**src/rtl/butterfly_serial_bridge_pkg.sv**
```systemverilog
// Shared constants for the butterfly serial bridge: default widths, FSM state codes, frame-size helpers.
package butterfly_serial_bridge_pkg;

  localparam int COEF_W_DEF = 24;
  localparam int MODE_W_DEF = 3;

  localparam logic [2:0] ST_IDLE   = 3'd0;
  localparam logic [2:0] ST_LOAD   = 3'd1;
  localparam logic [2:0] ST_ISSUE  = 3'd2;
  localparam logic [2:0] ST_WAIT   = 3'd3;
  localparam logic [2:0] ST_UNLOAD = 3'd4;

  function automatic int ceil_div(input int a, input int b);
    return (a + b - 1) / b;
  endfunction

  function automatic int max2(input int a, input int b);
    return (a > b) ? a : b;
  endfunction

endpackage

```
**src/rtl/butterfly_serial_bridge_if.sv**
```systemverilog
// Host-side serial link of the butterfly bridge: framed input beats and handshaked output beats.
interface butterfly_serial_bridge_if #(
  parameter int SER_W = 1
);
  // Output beats transfer on every cycle where ser_out_valid && ser_out_ready;
  // ser_out_data is held stable while valid is high and ready is low.
  logic             frame_start;
  logic             ser_in_valid;
  logic [SER_W-1:0] ser_in_data;
  logic             ser_out_valid;
  logic             ser_out_ready;
  logic [SER_W-1:0] ser_out_data;

  modport master (
    output frame_start, ser_in_valid, ser_in_data, ser_out_ready,
    input  ser_out_valid, ser_out_data
  );

  modport slave (
    input  frame_start, ser_in_valid, ser_in_data, ser_out_ready,
    output ser_out_valid, ser_out_data
  );
endinterface

```
**src/rtl/butterfly_serial_bridge_ser_shift_reg.sv**
```systemverilog
// Loadable shift register moving SER_W bits per shift toward the MSB end; parallel load wins over shift.
module ser_shift_reg #(
  parameter int W     = 8,
  parameter int SER_W = 1
) (
  input  logic             clk,
  input  logic             rst,
  input  logic             load_en,
  input  logic [W-1:0]     load_data,
  input  logic             shift_en,
  input  logic [SER_W-1:0] shift_in,
  output logic [W-1:0]     data_o
);

  logic [W-1:0] data_q, data_d;

  always_comb begin
    data_d = data_q;
    if (load_en) begin
      data_d = load_data;
    end else if (shift_en) begin
      data_d = {data_q[W-SER_W-1:0], shift_in};
    end
  end

  always_ff @(posedge clk or posedge rst) begin
    if (rst) begin
      data_q <= '0;
    end else begin
      data_q <= data_d;
    end
  end

  assign data_o = data_q;

endmodule

```
**src/rtl/butterfly_serial_bridge.sv**
```systemverilog
// Self-framing serial bridge: collects an input frame, issues it to the butterfly core,
// waits for the result (with timeout) and streams the result frame back out.
module butterfly_serial_bridge
  import butterfly_serial_bridge_pkg::*;
#(
  parameter int COEF_W   = COEF_W_DEF,
  parameter int MODE_W   = MODE_W_DEF,
  parameter int SER_W    = 1,
  parameter int MAX_WAIT = 64
) (
  input  logic                 clk,
  input  logic                 rst,
  butterfly_serial_bridge_if.slave host,
  output logic                 busy,
  output logic                 err_timeout,
  output logic [MODE_W-1:0]    bf_mode,
  output logic                 bf_validi,
  output logic [COEF_W-1:0]    bf_aj,
  output logic [COEF_W-1:0]    bf_ajlen,
  output logic [COEF_W-1:0]    bf_zeta,
  input  logic [COEF_W-1:0]    bf_bj,
  input  logic [COEF_W-1:0]    bf_bjlen,
  input  logic                 bf_valido,
  output logic [2:0]           dbg_state
);

  localparam int IN_BITS   = MODE_W + 3 * COEF_W;
  localparam int IN_BEATS  = ceil_div(IN_BITS, SER_W);
  localparam int IN_PAD    = IN_BEATS * SER_W;
  localparam int OUT_BITS  = 1 + 2 * COEF_W;
  localparam int OUT_BEATS = ceil_div(OUT_BITS, SER_W);
  localparam int OUT_PAD   = OUT_BEATS * SER_W;
  localparam int CNT_W     = $clog2(max2(IN_BEATS, OUT_BEATS) + 1);
  localparam int WAIT_W    = $clog2(MAX_WAIT + 1);

  logic [2:0]          state_q, state_d;
  logic [CNT_W-1:0]    beat_cnt_q, beat_cnt_d;
  logic [WAIT_W-1:0]   wait_cnt_q, wait_cnt_d;
  logic                err_timeout_q, err_timeout_d;
  logic [IN_BITS-1:0]  fields_q, fields_d;

  logic                in_shift, out_load, out_shift;
  logic [OUT_BITS-1:0] out_word;
  logic [OUT_PAD-1:0]  out_load_data;
  logic [IN_PAD-1:0]   in_sr;
  logic [OUT_PAD-1:0]  out_sr;
  logic [IN_BITS-1:0]  frame_fields;

  // Pad bits sit below the frame in the input register, so the frame is its top IN_BITS.
  assign frame_fields  = IN_BITS'(in_sr >> (IN_PAD - IN_BITS));
  assign out_load_data = OUT_PAD'(out_word) << (OUT_PAD - OUT_BITS);

  always_comb begin
    state_d       = state_q;
    beat_cnt_d    = beat_cnt_q;
    wait_cnt_d    = wait_cnt_q;
    err_timeout_d = err_timeout_q;
    fields_d      = fields_q;
    in_shift      = 1'b0;
    out_load      = 1'b0;
    out_shift     = 1'b0;
    out_word      = '0;
    case (state_q)
      ST_IDLE: begin
        if (host.frame_start) begin
          state_d       = ST_LOAD;
          beat_cnt_d    = '0;
          err_timeout_d = 1'b0;
        end
      end
      ST_LOAD: begin
        if (host.frame_start) begin
          beat_cnt_d = '0;
        end else if (host.ser_in_valid) begin
          in_shift = 1'b1;
          if (beat_cnt_q == CNT_W'(IN_BEATS - 1)) begin
            state_d    = ST_ISSUE;
            beat_cnt_d = '0;
          end else begin
            beat_cnt_d = beat_cnt_q + 1'b1;
          end
        end
      end
      ST_ISSUE: begin
        fields_d   = frame_fields;
        wait_cnt_d = '0;
        state_d    = ST_WAIT;
      end
      ST_WAIT: begin
        // A result arriving on the last allowed cycle beats the timeout.
        if (bf_valido) begin
          out_load   = 1'b1;
          out_word   = {1'b0, bf_bj, bf_bjlen};
          beat_cnt_d = '0;
          state_d    = ST_UNLOAD;
        end else if (wait_cnt_q == WAIT_W'(MAX_WAIT - 1)) begin
          out_load      = 1'b1;
          out_word      = {1'b1, {(2 * COEF_W){1'b0}}};
          err_timeout_d = 1'b1;
          beat_cnt_d    = '0;
          state_d       = ST_UNLOAD;
        end else begin
          wait_cnt_d = wait_cnt_q + 1'b1;
        end
      end
      ST_UNLOAD: begin
        if (host.ser_out_ready) begin
          out_shift = 1'b1;
          if (beat_cnt_q == CNT_W'(OUT_BEATS - 1)) begin
            beat_cnt_d = '0;
            state_d    = ST_IDLE;
          end else begin
            beat_cnt_d = beat_cnt_q + 1'b1;
          end
        end
      end
      default: state_d = ST_IDLE;
    endcase
  end

  always_ff @(posedge clk or posedge rst) begin
    if (rst) begin
      state_q       <= ST_IDLE;
      beat_cnt_q    <= '0;
      wait_cnt_q    <= '0;
      err_timeout_q <= 1'b0;
      fields_q      <= '0;
    end else begin
      state_q       <= state_d;
      beat_cnt_q    <= beat_cnt_d;
      wait_cnt_q    <= wait_cnt_d;
      err_timeout_q <= err_timeout_d;
      fields_q      <= fields_d;
    end
  end

  ser_shift_reg #(.W(IN_PAD), .SER_W(SER_W)) u_in_sipo (
    .clk       (clk),
    .rst       (rst),
    .load_en   (1'b0),
    .load_data ('0),
    .shift_en  (in_shift),
    .shift_in  (host.ser_in_data),
    .data_o    (in_sr)
  );

  ser_shift_reg #(.W(OUT_PAD), .SER_W(SER_W)) u_out_piso (
    .clk       (clk),
    .rst       (rst),
    .load_en   (out_load),
    .load_data (out_load_data),
    .shift_en  (out_shift),
    .shift_in  ('0),
    .data_o    (out_sr)
  );

  // During ISSUE the core sees the freshly assembled frame; afterwards the held copy.
  assign {bf_mode, bf_aj, bf_ajlen, bf_zeta} = (state_q == ST_ISSUE) ? frame_fields : fields_q;
  assign bf_validi          = (state_q == ST_ISSUE);
  assign host.ser_out_valid = (state_q == ST_UNLOAD);
  assign host.ser_out_data  = SER_W'(out_sr >> (OUT_PAD - SER_W));
  assign busy               = (state_q != ST_IDLE);
  assign err_timeout        = err_timeout_q;
  assign dbg_state          = state_q;

endmodule
```
**src/flat_wrapper.sv**
```systemverilog
// flat-port wrapper written by rule: the top's interface ports become plain ports
module butterfly_serial_bridge_flat import butterfly_serial_bridge_pkg::*;
#(
  parameter int COEF_W   = COEF_W_DEF,
  parameter int MODE_W   = MODE_W_DEF,
  parameter int SER_W    = 1,
  parameter int MAX_WAIT = 64
)
  (clk, rst, busy, err_timeout, bf_mode, bf_validi, bf_aj, bf_ajlen, bf_zeta, bf_bj, bf_bjlen, bf_valido, dbg_state, host_frame_start, host_ser_in_valid, host_ser_in_data, host_ser_out_ready, host_ser_out_valid, host_ser_out_data);
  butterfly_serial_bridge_if #(.SER_W(SER_W)) host_i ();
  input  logic clk;
  input  logic rst;
  output logic busy;
  output logic err_timeout;
  output logic [MODE_W-1:0] bf_mode;
  output logic bf_validi;
  output logic [COEF_W-1:0] bf_aj;
  output logic [COEF_W-1:0] bf_ajlen;
  output logic [COEF_W-1:0] bf_zeta;
  input  logic [COEF_W-1:0] bf_bj;
  input  logic [COEF_W-1:0] bf_bjlen;
  input  logic bf_valido;
  output logic [2:0] dbg_state;
  input wire logic [$bits(host_i.frame_start)-1:0] host_frame_start;
  input wire logic [$bits(host_i.ser_in_valid)-1:0] host_ser_in_valid;
  input wire logic [$bits(host_i.ser_in_data)-1:0] host_ser_in_data;
  input wire logic [$bits(host_i.ser_out_ready)-1:0] host_ser_out_ready;
  output wire logic [$bits(host_i.ser_out_valid)-1:0] host_ser_out_valid;
  output wire logic [$bits(host_i.ser_out_data)-1:0] host_ser_out_data;
  assign host_i.frame_start = host_frame_start;
  assign host_i.ser_in_valid = host_ser_in_valid;
  assign host_i.ser_in_data = host_ser_in_data;
  assign host_i.ser_out_ready = host_ser_out_ready;
  assign host_ser_out_valid = host_i.ser_out_valid;
  assign host_ser_out_data = host_i.ser_out_data;
  butterfly_serial_bridge #(.COEF_W(COEF_W), .MODE_W(MODE_W), .SER_W(SER_W), .MAX_WAIT(MAX_WAIT)) u_core (.clk(clk), .rst(rst), .host(host_i), .busy(busy), .err_timeout(err_timeout), .bf_mode(bf_mode), .bf_validi(bf_validi), .bf_aj(bf_aj), .bf_ajlen(bf_ajlen), .bf_zeta(bf_zeta), .bf_bj(bf_bj), .bf_bjlen(bf_bjlen), .bf_valido(bf_valido), .dbg_state(dbg_state));
endmodule
```
**config.mk**
```make
export PLATFORM = asap7
export DESIGN_NAME = butterfly_serial_bridge_flat
export DESIGN_NICKNAME = d
export VERILOG_FILES = /design/src/rtl/butterfly_serial_bridge_pkg.sv /design/src/rtl/butterfly_serial_bridge_if.sv /design/src/rtl/butterfly_serial_bridge_ser_shift_reg.sv /design/src/rtl/butterfly_serial_bridge.sv /design/src/flat_wrapper.sv
export SDC_FILE = /design/constraint.sdc
export NUM_CORES = 1
export LEC_CHECK = 0
export ABC_AREA = 1
export BUFFER_PORTS_ARGS = -buffer_cell BUFx3_ASAP7_75t_R
export CAP_MARGIN = 10
export CORE_MARGIN = 1.2
export CORE_UTILIZATION = 59
export CORNER = BC
export DETAILED_ROUTE_END_ITERATION = 10
export PLACE_DENSITY = 0.82
export SLEW_MARGIN = 20
export SYNTH_ARGS = -nofsm -noshare
export SYNTH_HDL_FRONTEND = slang
export SYNTH_SLANG_ARGS = --single-unit
```
**constraint.sdc**
```tcl
# times in ps, capacitances in fF
create_clock -name clk -period 535 [get_ports clk]
set_clock_uncertainty 15 [all_clocks]
set_input_delay 0 -clock clk [delete_from_list [all_inputs] [get_ports clk]]
set_output_delay 0 -clock clk [all_outputs]
set_load 2 [all_outputs]
```
**asap7_excerpts/config.mk**
```make
# Some lines of asap7/config.mk
# The design's config.mk overrides what is set with ?=.
export DONT_USE_CELLS          = *x1p*_ASAP7* *xp*_ASAP7*
export DONT_USE_CELLS          += SDF* ICG*
export IO_PLACER_H             ?= M4
export IO_PLACER_V             ?= M5
export PLACE_DENSITY ?= 0.60
export MIN_ROUTING_LAYER       ?= M2
export MIN_CLK_ROUTING_LAYER   ?= M4
export MAX_ROUTING_LAYER       ?= M7
```
**asap7_excerpts/tech.lef**
```lef
# Some lines of asap7/lef/asap7_tech_1x_201209.lef
LAYER M2
  TYPE ROUTING ;
  DIRECTION HORIZONTAL ;
  WIDTH 0.018 ;
  PITCH 0.045 0.036 ;
END M2
LAYER M3
  TYPE ROUTING ;
  DIRECTION VERTICAL ;
  PITCH 0.036 ;
  WIDTH 0.018 ;
END M3
LAYER M4
  TYPE ROUTING ;
  DIRECTION HORIZONTAL ;
  PITCH 0.048 ;
  WIDTH 0.024 ;
END M4
LAYER M5
  TYPE ROUTING ;
  DIRECTION VERTICAL ;
  PITCH 0.048 ;
  WIDTH 0.024 ;
END M5
LAYER M6
  TYPE ROUTING ;
  DIRECTION HORIZONTAL ;
  PITCH 0.064 ;
  WIDTH 0.032 ;
END M6
LAYER M7
  TYPE ROUTING ;
  DIRECTION VERTICAL ;
  PITCH 0.064 ;
  WIDTH 0.032 ;
  TYPE ROUTING ;
  DIRECTION VERTICAL ;
END M7
# Some lines of asap7/lef/asap7sc7p5t_28_R_1x_220121a.lef
SITE asap7sc7p5t
  CLASS CORE ;
  SIZE 0.054 BY 0.270 ;
END asap7sc7p5t
```
**asap7_excerpts/setRC.tcl**
```tcl
# Some lines of asap7/setRC.tcl
# Resistance in kohm and capacitance in fF, per um of wire. Final timing uses extracted values instead.
set_layer_rc -layer M2 -resistance 4.62311E-02 -capacitance 1.84542E-01
set_layer_rc -layer M3 -resistance 3.63251E-02 -capacitance 1.53955E-01
set_layer_rc -layer M4 -resistance 2.03083E-02 -capacitance 1.89434E-01
set_layer_rc -layer M5 -resistance 1.93005E-02 -capacitance 1.71593E-01
set_layer_rc -layer M6 -resistance 1.18619E-02 -capacitance 1.76146E-01
set_layer_rc -layer M7 -resistance 1.25311E-02 -capacitance 1.47030E-01
set_wire_rc -signal -resistance 3.23151E-02 -capacitance 1.73323E-01
set_wire_rc -clock -resistance 5.13971E-02 -capacitance 1.44549E-01
```
**asap7_excerpts/cells.lib**
```liberty
/* Excerpt of the cell library that the flow read, with its values unchanged. It holds, for a
   selection of cell families, the type with the most instances after synthesis of the first run. It
   also covers part of the worst setup path after layout of the first run. Some of that path's arcs
   have their delay table, with only the index points near the path's slews and loads. The other
   tables are samples, cut to their first index points. Units and nominal conditions, the same in
   each file, are given once. Everything else is left out. */
/* asap7/lib/NLDM/asap7sc7p5t_AO_RVT_FF_nldm_211120.lib.gz */
library (asap7sc7p5t_AO_RVT_FF_nldm_211120) {
  delay_model : table_lookup;
  capacitive_load_unit (1,ff);
  leakage_power_unit : "1pW";
  time_unit : "1ps";
  voltage_unit : "1V";
  input_threshold_pct_fall : 50;
  input_threshold_pct_rise : 50;
  nom_temperature : 0;
  nom_voltage : 0.77;
  output_threshold_pct_fall : 50;
  output_threshold_pct_rise : 50;
  slew_lower_threshold_pct_fall : 10;
  slew_lower_threshold_pct_rise : 10;
  slew_upper_threshold_pct_fall : 90;
  slew_upper_threshold_pct_rise : 90;
  operating_conditions (PVT_0P77V_0C) {
    process : 1;
    temperature : 0;
    voltage : 0.77;
  }
  lu_table_template (delay_template_7x7_x1) {
    variable_1 : input_net_transition;
    variable_2 : total_output_net_capacitance;
  }
  cell (AO21x1_ASAP7_75t_R) {
    area : 0.08748;
    leakage_power () {
      value : 82.0151;
    }
    pin (Y) {
      direction : output;
      function : "(A1 * A2) + (B)";
      max_capacitance : 46.08;
      timing () {
        related_pin : "A2";
        timing_sense : positive_unate;
        timing_type : combinational;
        cell_fall (delay_template_7x7_x1) {
          index_1 ("40, 80, 160");
          index_2 ("0.72, 1.44, 2.88");
          values ( \
            "21.1703, 23.4258, 27.2584", \
            "26.5069, 28.8672, 32.8303", \
            "34.1768, 36.7735, 40.9373" \
          );
        }
      }
    }
    pin (A1) {
      direction : input;
      capacitance : 0.620008;
    }
    pin (A2) {
      direction : input;
      capacitance : 0.634173;
    }
    pin (B) {
      direction : input;
      capacitance : 0.634463;
    }
  }
}
/* asap7/lib/NLDM/asap7sc7p5t_INVBUF_RVT_FF_nldm_220122.lib.gz */
library (asap7sc7p5t_INVBUF_RVT_FF_nldm_211120) {
  lu_table_template (delay_template_7x7_x1) {
    variable_1 : input_net_transition;
    variable_2 : total_output_net_capacitance;
  }
  cell (BUFx3_ASAP7_75t_R) {
    area : 0.08748;
    pin (Y) {
      direction : output;
      function : "A";
      max_capacitance : 92.16;
      timing () {
        related_pin : "A";
        timing_sense : positive_unate;
        timing_type : combinational;
        cell_fall (delay_template_7x7_x1) {
          index_1 ("10, 20, 40");
          index_2 ("1.44, 2.88");
          values ( \
            "13.7892, 15.4008", \
            "16.8735, 18.4813", \
            "21.4569, 23.1935" \
          );
        }
      }
    }
    pin (A) {
      direction : input;
      capacitance : 0.693513;
    }
  }
  cell (INVx1_ASAP7_75t_R) {
    area : 0.04374;
    leakage_power () {
      value : 32.6162;
    }
    pin (Y) {
      direction : output;
      function : "!A";
      max_capacitance : 46.08;
    }
    pin (A) {
      direction : input;
      capacitance : 0.683716;
    }
  }
}
/* asap7/lib/NLDM/asap7sc7p5t_SIMPLE_RVT_FF_nldm_211120.lib.gz */
library (asap7sc7p5t_SIMPLE_RVT_FF_nldm_250407) {
  lu_table_template (delay_template_7x7) {
    variable_1 : input_net_transition;
    variable_2 : total_output_net_capacitance;
  }
  power_lut_template (power_template_7x7) {
    variable_1 : input_transition_time;
    variable_2 : total_output_net_capacitance;
  }
  cell (NAND2x1_ASAP7_75t_R) {
    area : 0.08748;
    cell_leakage_power : 73.0228;
    leakage_power () {
      value : 73.0228;
    }
    pin (Y) {
      direction : output;
      function : "(!A) + (!B)";
      max_capacitance : 46.08;
      timing () {
        related_pin : "B";
        timing_sense : negative_unate;
        timing_type : combinational;
        cell_rise (delay_template_7x7) {
          index_1 ("20, 40, 80, 160");
          index_2 ("2.88, 5.76, 11.52");
          values ( \
            "17.2648, 25.0184, 40.2995", \
            "22.7989, 31.8865, 47.2529", \
            "30.6842, 42.7136, 61.0688", \
            "42.1948, 58.0262, 82.2779" \
          );
        }
      }
    }
    pin (A) {
      direction : input;
      capacitance : 1.07898;
    }
    pin (B) {
      direction : input;
      capacitance : 1.08055;
    }
  }
  cell (NOR2x1_ASAP7_75t_R) {
    area : 0.08748;
    cell_leakage_power : 45.8729;
    leakage_power () {
      value : 45.8729;
    }
    pin (Y) {
      direction : output;
      function : "(!A * !B)";
      max_capacitance : 46.08;
      internal_power () {
        related_pin : "B";
        rise_power (power_template_7x7) {
          index_1 ("5, 10, 20");
          index_2 ("0.72, 1.44");
          values ( \
            "0.582777, 0.596245", \
            "0.567803, 0.578972", \
            "0.565157, 0.570824" \
          );
        }
      }
    }
    pin (A) {
      direction : input;
      capacitance : 1.08944;
    }
    pin (B) {
      direction : input;
      capacitance : 1.10419;
    }
  }
  cell (NOR2x2_ASAP7_75t_R) {
    area : 0.1458;
    pin (Y) {
      direction : output;
      function : "(!A * !B)";
      max_capacitance : 92.16;
      timing () {
        related_pin : "B";
        timing_sense : negative_unate;
        timing_type : combinational;
        cell_fall (delay_template_7x7) {
          index_1 ("40, 80, 160");
          index_2 ("11.52, 23.04, 46.08, 92.16");
          values ( \
            "28.7236, 42.6161, 69.531, 123.135", \
            "37.358, 54.6758, 82.4575, 136.105", \
            "48.7668, 71.5415, 106.529, 162.142" \
          );
        }
      }
    }
    pin (A) {
      direction : input;
      capacitance : 2.10831;
    }
    pin (B) {
      direction : input;
      capacitance : 2.22658;
    }
  }
}
/* asap7/lib/NLDM/asap7sc7p5t_SEQ_RVT_FF_nldm_220123.lib */
library (asap7sc7p5t_SEQ_RVT_FF_nldm_220123) {
  lu_table_template (delay_template_7x7) {
    variable_1 : input_net_transition;
    variable_2 : total_output_net_capacitance;
  }
  power_lut_template (passive_power_template_7x1) {
    variable_1 : input_transition_time;
  }
  cell (DFFASRHQNx1_ASAP7_75t_R) {
    area : 0.37908;
    leakage_power () {
      value : 190.671;
    }
    pin (QN) {
      direction : output;
      function : "IQN";
      max_capacitance : 46.08;
      timing () {
        related_pin : "CLK";
        timing_sense : non_unate;
        timing_type : rising_edge;
        cell_fall (delay_template_7x7) {
          index_1 ("10, 20, 40");
          index_2 ("5.76, 11.52, 23.04");
          values ( \
            "57.9249, 73.4601, 101.169", \
            "60.73, 76.2625, 103.966", \
            "64.8754, 80.4174, 108.155" \
          );
        }
      }
    }
    pin (CLK) {
      direction : input;
      capacitance : 0.503152;
      internal_power () {
        when : "(!D * !RESETN * !SETN * !QN)";
        rise_power (passive_power_template_7x1) {
          index_1 ("5, 10, 20");
          values ( \
            "0.3345, 0.32966, 0.324972" \
          );
        }
      }
    }
    pin (D) {
      direction : input;
      capacitance : 0.623429;
    }
    pin (RESETN) {
      direction : input;
      capacitance : 0.802909;
    }
    pin (SETN) {
      direction : input;
      capacitance : 1.16446;
    }
    ff (IQN,IQNN) {
      clear : "!SETN";
      clocked_on : "CLK";
      next_state : "!D";
      preset : "!RESETN";
    }
  }
}
```
### Cells and area after synthesis of the first run, for the excerpt's cell types

Cells by type
* DFFASRHQNx1: count 217, total area 82.260 um^2
* NOR2x1: count 164, total area 14.347 um^2
* AO21x1: count 153, total area 13.384 um^2
* INVx1: count 109, total area 4.768 um^2
* NAND2x1: count 80, total area 6.998 um^2
* BUFx3: count 16, total area 1.400 um^2
* NOR2x2: count 3, total area 0.437 um^2
* types not in the excerpt (19): count 226, total area 26.142 um^2
* total: count 968, total area 149.737 um^2

### Worst setup path after layout of the first run, arc by arc

Loads are pin plus wire capacitance. Wire resistance can move a delay away from a plain table lookup.

* path kind: register to output
* clock arrival at the launching flip-flop: 71.0 ps

Arcs
* DFFASRHQNx1: timing arc CLK->QN, edge in and out rise->fall, input wire delay 0.0 ps, input transition 11.3 ps, output load 10.06 fF, arc delay 69.2 ps, arrival at the output 140.3 ps
* NAND2x1: timing arc B->Y, edge in and out fall->rise, input wire delay 1.0 ps, input transition 64.6 ps, output load 5.81 fF, arc delay 38.6 ps, arrival at the output 179.8 ps
* NOR2x2: timing arc B->Y, edge in and out rise->fall, input wire delay 0.3 ps, input transition 49.4 ps, output load 36.69 fF, arc delay 50.8 ps, arrival at the output 230.9 ps
* BUFx6f: timing arc A->Y, edge in and out fall->fall, input wire delay 4.5 ps, input transition 116.0 ps, output load 77.27 fF, arc delay 47.2 ps, arrival at the output 282.6 ps
* AO21x1: timing arc A2->Y, edge in and out fall->fall, input wire delay 41.6 ps, input transition 145.1 ps, output load 1.79 fF, arc delay 36.3 ps, arrival at the output 360.4 ps
* BUFx3: timing arc A->Y, edge in and out fall->fall, input wire delay 0.1 ps, input transition 15.1 ps, output load 2.54 fF, arc delay 16.4 ps, arrival at the output 377.0 ps

* arrival: 377.3 ps
* data required time: 520.0 ps
* setup slack: 142.7 ps

==> results of run 1 <==
==> report_power, final <==
part	internal, mW	switching, mW
Sequential	0.590	0.120
Clock	0.337	0.223
Combinational	0.336	0.437
==> cells in the final DEF, fill, tap and decap left out, drive strengths merged <==
| master | synthesis | final |
|---|---|---|
| AOI211 | 1 | 1 |
| TIEHI | 1 | 217 |
| DFFASRHQN | 217 | 217 |
| AND2 | 8 | 8 |
| AOI21 | 54 | 54 |
| BUF | 60 | 566 |
| AOI22 | 47 | 47 |
| OA21 | 5 | 5 |
| NOR2 | 167 | 167 |
| AO21 | 153 | 153 |
| NOR3 | 7 | 7 |
| OAI22 | 1 | 1 |
| INV | 114 | 115 |
| NAND3 | 2 | 2 |
| OR2 | 1 | 1 |
| XOR2 | 5 | 5 |
| OAI21 | 37 | 37 |
| NAND2 | 83 | 83 |
| AND3 | 5 | 5 |
==> area by class of cell <==
cell class	count	area (um^2)
flip-flops and latches	217	82.3
multi-input cells	576	57.5
fillers	999	43.3
repair buffers	521	40.4
tie cells	217	9.49
clock buffers	45	7.12
inverters	114	5.13
well taps	116	3.38
clock inverters	1	0.0729
==> state kept, by name, indices dropped and copies added (netlist names) <==
| register | count |
|---|---|
| u_core.beat_cnt_q | 7 |
| u_core.fields_q | 75 |
| u_core.err_timeout | 1 |
| u_core.wait_cnt_q | 7 |
| u_core.u_in_sipo.data_o | 75 |
| u_core.u_out_piso.data_o | 49 |
| u_core.dbg_state | 3 |
==> per-layer routing <==
metal,share of wire,up-vias,global-route usage,wire length [um]
M1,-,4299,-,-
M2,0.28,6511,0.248,1100
M3,0.54,1057,0.267,2100
M4,0.11,218,0.0235,426
M5,0.061,5,0.0355,237
M6,0.00077,4,0,3
M7,0.0015,-,0,6
==> tightest hold or removal path, stage by stage <==
cell	delay, ps
BUFx2	11
BUFx2	12
BUFx2	12
BUFx3	12
BUFx2	14
AOI22x1	8
BUFx2	14
AOI21x1	5
BUFx2	13
==> final timing paths <==
| path | from | endpoint | cells after the start |
|---|---|---|---|
| min in group asynchronous | rst | u_core.u_out_piso.data_o[21] | 9 |
| min reg2reg | u_core.u_in_sipo.data_o[74] | u_core.fields_q[74] | 1 |
| max reg2reg | u_core.dbg_state[0] | u_core.u_out_piso.data_o[14] | 10 |
| min | bf_bjlen[1] | u_core.u_out_piso.data_o[1] | 9 |
| max | u_core.dbg_state[0] | bf_ajlen[11] | 5 |
| max in group asynchronous | rst | u_core.fields_q[16] | 10 |
==> logic make-up after synthesis <==
kind of cell,after synthesis,synth area share
DFF,217,0.549
buffers and inverters,174,0.0672
AOI/OAI and AO/OA,298,0.212
xor gates and xnor gates,5,0.00536
other,1,0.000292
and+or+nand+nor,273,0.166
==> flow_summary.toml, run 1 <==
[run_status]
status = "complete, no violations"

[timing]
min_period_over_period = 0.733
rsz0062_at_grt = "false"
slew_viol_final = 0
hold_viol = 0
setup_viol = 0
fin_hold_ws_ps = 2.47
period_minus_slack_ps = 392
fin_setup_tns_ps = 0
fmax_mhz = 2550
fin_ws_ps = 143
maxSlewHeadroom = 0.340
tightestPinTransition_ps = 211

[route]
via_per_inst = 6.69
route.vias.total = 12100
wl_per_cell_um = 2.15
first_pass_iters = 4
routed_wl_mm = 3.88
first_iter_violations = 297
drcViolationCount = 0
antenna_left = 0

[clocking]
clkSlewWorstSetupHoldPaths_ps = 13
ctsLongestPathBuffers = 3
clock-sinks = 217
cts_tree = "done"
cts-root-buf = "BUFx4"
insertion_delay_ps = 73
hold_buffers = 288
cts_made_buffers = 26
postCtsSetupRepairBufs = 0
htreeDepth = 1
cts_resized = 0

[placement]
dp.cells = 1387
pre_cts_ws_ps = 212
hpwlAfterDp_mm = 1.79
place_area_um2 = 171
port_buffers = 137
gp_congestion = 0.541

[yosys]
synth_top_cell_area_share = 0.549
synth.avg_cell_area_um2 = 0.155
synthDistinctLibCells = 26
syn_inst = 968
ys_ff_latch = 217
synthesis.area_um2 = 150
synth_ff_type = "DFFASRHQNx1"
synth_top_cell_by_area = "DFFASRHQNx1"
synth_common_cells = "DFFASRHQNx1 (217), NOR2x1 (164), AO21x1 (153), INVx1 (109), NAND2x1 (80)"
yosys_warnings = 1
synth.most_common_cell = "DFFASRHQNx1"
yosys-top-cells-area = "DFFASRHQNx1 (55%), NOR2x1 (9.6%), AO21x1 (8.9%)"
async_flop_share = 1.00
ys_seq_area_frac = 0.549

[cells_and_area]
final_cell_area_um2 = 205
area_growth_pct = 37.1
stdcell_count = 1807
diodes = 0
final_net_count = 1728
drive_above_1_share = 0.355
final_core_util = 0.826

[critical_path]
rrSetupSlack_ps = 184
end_kind = "output port"
cp_num_buf_inv = 2
critPathKind = "reg2out"
worst_path_largest_cell_delay_ps = 69
path_max_fanout = 78
path_delay_family = "simple AND/OR/NAND/NOR gates"
slowest_stage = "DFFASRHQNx1"
arrival_ps = 377
critPathRequiredTime_ps = 520
start_kind = "register"
path_cells = "NAND2x1 > NOR2x2 > BUFx6f > AO21x1 > BUFx3"

[die]
dieArea_um2 = 336
core_area_um2 = 249
start_util = 0.602
die_w_um = 18.3
die_h_um = 18.3
core.rowCount = 58
ios = 138

[worst_hold_path]
hold_class = "in2reg"

[power]
report.power.total_mw = 2.04
pwr_density_cell_mw_per_mm2 = 9950
irDropWorstVdd_mv = 4.67
p_leak_nw = 101

[global_routing]
grt_pass1_wl_mm = 5.32
globalRouteTotalUtil = 0.118
grt_overflow = 0
grt_max_degree = 110
grt_pass1_vias = 10700

[flow_run]
max_cap_violations = 0
Note: power is estimated with default switching activity, not from simulation.
==> inputs of run 2 (changes only) <==
==> constraint.sdc (replaced) <==
# times in ps, capacitances in fF
create_clock -name clk -period 380 [get_ports clk]
set_clock_uncertainty 15 [all_clocks]
set_input_delay 0 -clock clk [delete_from_list [all_inputs] [get_ports clk]]
set_output_delay 0 -clock clk [all_outputs]
set_load 2 [all_outputs]
==> run 2 against run 1 <==
Effect of this change: worst setup slack got worse by 100 ps; non-clock buffer count is the same; cell count fell by 0.28%.
==> flow_summary.toml, run 2 (same netlist as run 1, synthesis figures left out) <==
[critical_path]
arrival_ps = 380
end_kind = "register"
start_kind = "register"
critPathKind = "reg2reg"
path_max_fanout = 46
critPathRequiredTime_ps = 420

[clocking]
ctsLongestPathBuffers = 3
cts_tree = "done"
clkSlewWorstSetupHoldPaths_ps = 15
clock-sinks = 217
cts-root-buf = "BUFx4"
hold_buffers = 288
insertion_delay_ps = 72
htreeDepth = 1
postCtsSetupRepairBufs = 0
cts_made_buffers = 25

[cells_and_area]
stdcell_count = 1802
area_growth_pct = 36.6
final_core_util = 0.823
layout_common_cells = "BUFx2 (377), DFFASRHQNx1 (217), TIEHIx1 (217)"
drive_above_1_share = 0.353
final_common_cell = "BUFx2"
diodes = 0
final_net_count = 1727
nFillCells = 997

[die]
core.rowCount = 58
ios = 138
core_area_um2 = 249
die_h_um = 18.3
dieArea_um2 = 336
start_util = 0.602
die_w_um = 18.3

[timing]
period_minus_slack_ps = 340
fmax_mhz = 2940
min_period_over_period = 0.895
hold_viol = 0
setup_viol = 0
maxSlewHeadroom = 0.389
fin_setup_tns_ps = 0
tightestPinTransition_ps = 196
slew_viol_final = 0
rsz0062_at_grt = "false"

[route]
via_per_inst = 6.66
drcViolationCount = 0
routed_wl_mm = 3.82
first_pass_iters = 4
antenna_left = 0
route.vias.total = 12000
wl_per_cell_um = 2.12
first_iter_violations = 343

[global_routing]
grt_pass1_wl_mm = 5.35
grt_overflow = 0
grt_pass1_vias = 10600
globalRouteTotalUtil = 0.119
grt_max_degree = 87

[worst_hold_path]
hold_class = "in2reg"

[placement]
port_buffers = 137
dp.cells = 1390
gp_congestion = 0.543
hpwlAfterDp_mm = 1.77

[flow_run]
max_cap_violations = 0

[run_status]
status = "complete, no violations"

[power]
pwr_density_cell_mw_per_mm2 = 13700
p_leak_nw = 100
irDropWorstVdd_mv = 7.28
run 2: cell count changes in the layout (fill, tap and decap cells not counted), sizes merged:
cell / change
INV: -1
BUF: -4
run 2: worst max-delay path: stages (launching register included):
cell	delay, ps
DFFASRHQNx1	68
NAND2x2	28
NOR2x2	18
AND2x2	23
BUFx3	36
NAND2x1	34
AOI22x1	14
BUFx2	22
AOI21x1	9
BUFx2	16
run 2: final timing paths:
| kind | slack, ps | to | from | depth (start not counted) |
|---|---|---|---|---|
| min reg2reg | 24 | u_core.wait_cnt_q[6] | u_core.wait_cnt_q[6] | 1 |
| max reg2reg | 40 | u_core.u_out_piso.data_o[6] | u_core.dbg_state[0] | 9 |
| min | 2 | u_core.u_out_piso.data_o[37] | bf_bj[13] | 9 |
| max | 40 | u_core.u_out_piso.data_o[6] | u_core.dbg_state[0] | 9 |
| min in group asynchronous | 3 | u_core.wait_cnt_q[2] | rst | 8 |
| max in group asynchronous | 298 | u_core.fields_q[18] | rst | 8 |
run 2: area by class of cell:
class	instances	area [um^2]	area share
inverters	114	5.15	0.0252
multi-input cells	576	57.5	0.281
well taps	116	3.38	0.0165
flip-flops and latches	217	82.3	0.402
tie cells	217	9.49	0.0464
clock buffers	41	6.24	0.0305
repair buffers	521	40.6	0.198
run 2: power by group:
group          switching, mW  internal (mW)
clock network          0.303          0.409
logic                  0.621          0.473
registers              0.171          0.830
run 2: stage by stage:
step	instance area [um^2]	hold slack [ps]	worst slack [ps]	total power [mW]
2_1_floorplan	159	-14.0	140	1.67
3_3_place_gp	171	-3.68	98.4	1.77
3_5_place_dp	171	-3.14	96.0	1.78
4_1_cts	199	-28.0	63.7	2.70
5_1_grt	205	-1.88	35.1	2.87
6_report	205	1.89	39.9	2.81
run 2: metal layers:
| layer | wire, um | part of all wire | GRT usage |
|---|---|---|---|
| M5 | 250 | 0.065 | 0.0371 |
| M3 | 2070 | 0.54 | 0.262 |
| M6 | 0 | 0 | 0 |
| M4 | 400 | 0.10 | 0.0239 |
| M2 | 1100 | 0.29 | 0.256 |
| M7 | 0 | 0 | 0 |
==> inputs of run 3 (changes only) <==
--- a/config.mk
+++ b/config.mk
@@ -6,13 +6,13 @@
 export NUM_CORES = 1
 export LEC_CHECK = 0
 export ABC_AREA = 1
-export BUFFER_PORTS_ARGS = -buffer_cell BUFx3_ASAP7_75t_R
 export CAP_MARGIN = 10
-export CORE_MARGIN = 1.2
-export CORE_UTILIZATION = 59
+export CORE_MARGIN = 2
+export CORE_UTILIZATION = 63
 export CORNER = BC
 export DETAILED_ROUTE_END_ITERATION = 10
-export PLACE_DENSITY = 0.82
+export DONT_BUFFER_PORTS = 1
+export PLACE_DENSITY = 0.81
 export SLEW_MARGIN = 20
 export SYNTH_ARGS = -nofsm -noshare
 export SYNTH_HDL_FRONTEND = slang
==> run 3 against run 2 <==
Effect of this change: critical path type unchanged; design area down 3.2%; via count up 0.97%; largest cell class unchanged; core utilization up 3.1 points; critical path depth up 3; sequential cell count unchanged; global-route usage down 1.7 points; combinational power up 17%; die area up 12%; worst setup slack worse by 32 ps; sequential share of layout area up 1.3 points; worst hold slack better by 0.59 ps.
==> flow_summary.toml, run 3 (same netlist as run 1, synthesis figures left out) <==
[run_status]
status = "complete, no violations"

[power]
p_leak_nw = 94.5
report.power.total_mw = 3.00
irDropWorstVdd_mv = 9.17
pwr_density_cell_mw_per_mm2 = 15100

[clocking]
htreeDepth = 1
ctsLongestPathBuffers = 3
clkSlewWorstSetupHoldPaths_ps = 13
cts_tree = "done"
insertion_delay_ps = 72
cts_made_buffers = 25
clock-sinks = 217
cts-root-buf = "BUFx4"

[die]
die_w_um = 19.4
start_util = 0.646
core_area_um2 = 232
die_h_um = 19.4
dieArea_um2 = 377
core.rowCount = 56
ios = 138

[global_routing]
grt_pass1_wl_mm = 5.14
grt_max_degree = 85
grt_pass1_vias = 9783
grt_overflow = 0
globalRouteTotalUtil = 0.102

[flow_run]
max_cap_violations = 0

[route]
antenna_left = 0
drcViolationCount = 0
route.vias.total = 12100
via_per_inst = 6.98
first_pass_iters = 4
wl_per_cell_um = 2.45
routed_wl_mm = 4.26
first_iter_violations = 349

[timing]
setup_viol = 0
hold_viol = 0
fmax_mhz = 2680
period_minus_slack_ps = 372
min_period_over_period = 0.980
rsz0062_at_grt = "false"
tightestPinTransition_ps = 184
fin_setup_tns_ps = 0
slew_viol_final = 0
maxSlewHeadroom = 0.426
fin_ws_ps = 7.52

[critical_path]
cp_num_buf_inv = 7
critPathMostFrequentCell = "BUFx2"
critPathKind = "reg2reg"
worst_path_largest_cell_delay_ps = 65
path_delay_family = "buffers and inverters"
path_cells = "INVx3 > NAND2x2 > NOR2x2 > OAI21x1 > BUFx3 > AOI22x1 > BUFx2 > BUFx2 > BUFx2 > AOI21x1 > BUFx2 > BUFx2"
slowest_stage = "DFFASRHQNx1"
end_kind = "register"
arrival_ps = 416
start_kind = "register"
path_max_fanout = 48
critPathRequiredTime_ps = 423

[cells_and_area]
seqCellArea_um2 = 82.3
final_net_count = 1665
layout_common_cells = "BUFx2 (449), DFFASRHQNx1 (217), TIEHIx1 (217)"
area_growth_pct = 32.3
final_cell_area_um2 = 198
drive_above_1_share = 0.328
nFillCells = 797
stdcell_count = 1736
final_common_cell = "BUFx2"
diodes = 0
multiInputGateArea_um2 = 57.5

[worst_hold_path]
hold_class = "in2reg"

[placement]
port_buffers = 0
dp.cells = 1254
pre_cts_ws_ps = 98.2
gp_congestion = 0.546
hpwlAfterDp_mm = 1.83
place_area_um2 = 160
## run 3: timing repair
action                                  in CTS  in global routing
endpoints found under the hold margin      292                 36
setup buffers                                0                  0
hold buffers                               264                177
endpoints found under the setup margin       0                  0
## run 3: per-layer routing
metal / share of wire / wire length, um / GRT usage
M6: 0.00023 / 1 / 0
M3: 0.51 / 2170 / 0.214
M4: 0.16 / 672 / 0.0451
M2: 0.25 / 1080 / 0.207
M7: 0 / 0 / 0
M5: 0.078 / 334 / 0.0313
## run 3: through the flow
stage	utilization	hold slack (ps)
detailed placement	0.688	-18.2
CTS	0.798	-52.7
floorplan	-	-14.0
finish	0.854	2.48
global route	0.854	-0.253
global placement	0.688	-18.4
## run 3: power breakdown
group | switching (mW) | total, mW | internal, mW
logic | 0.686 | 1.28 | 0.593
clock network | 0.311 | 0.715 | 0.404
registers | 0.174 | 1.00 | 0.830
## run 3: area by class of cell
| cell class | instances | area share |
|---|---|---|
| inverters | 114 | 0.0260 |
| flip-flops and latches | 217 | 0.415 |
| clock buffers | 41 | 0.0311 |
| well taps | 112 | 0.0165 |
| repair buffers | 459 | 0.173 |
| tie cells | 217 | 0.0479 |
| multi-input cells | 576 | 0.290 |
## run 3: path summary, 6_finish.rpt
path | startpoint | endpoint | slack (ps) | cells past startpoint
max in group asynchronous | rst | u_core.u_out_piso.data_o[31] | 262 | 9
worst min-delay path | bf_bjlen[23] | u_core.u_out_piso.data_o[23] | 2 | 9
worst max-delay path | u_core.dbg_state[1] | u_core.u_out_piso.data_o[15] | 8 | 12
min in group asynchronous | rst | u_core.u_out_piso.data_o[2] | 5 | 8
worst max register to register | u_core.dbg_state[1] | u_core.u_out_piso.data_o[15] | 8 | 12
worst min register to register | u_core.wait_cnt_q[6] | u_core.wait_cnt_q[6] | 25 | 1
## run 3: worst min-delay path: cells and delay by family
kind	cells	cell delay [ps]
buffers and inverters	7	87
AO/OA/AOI/OAI	2	13
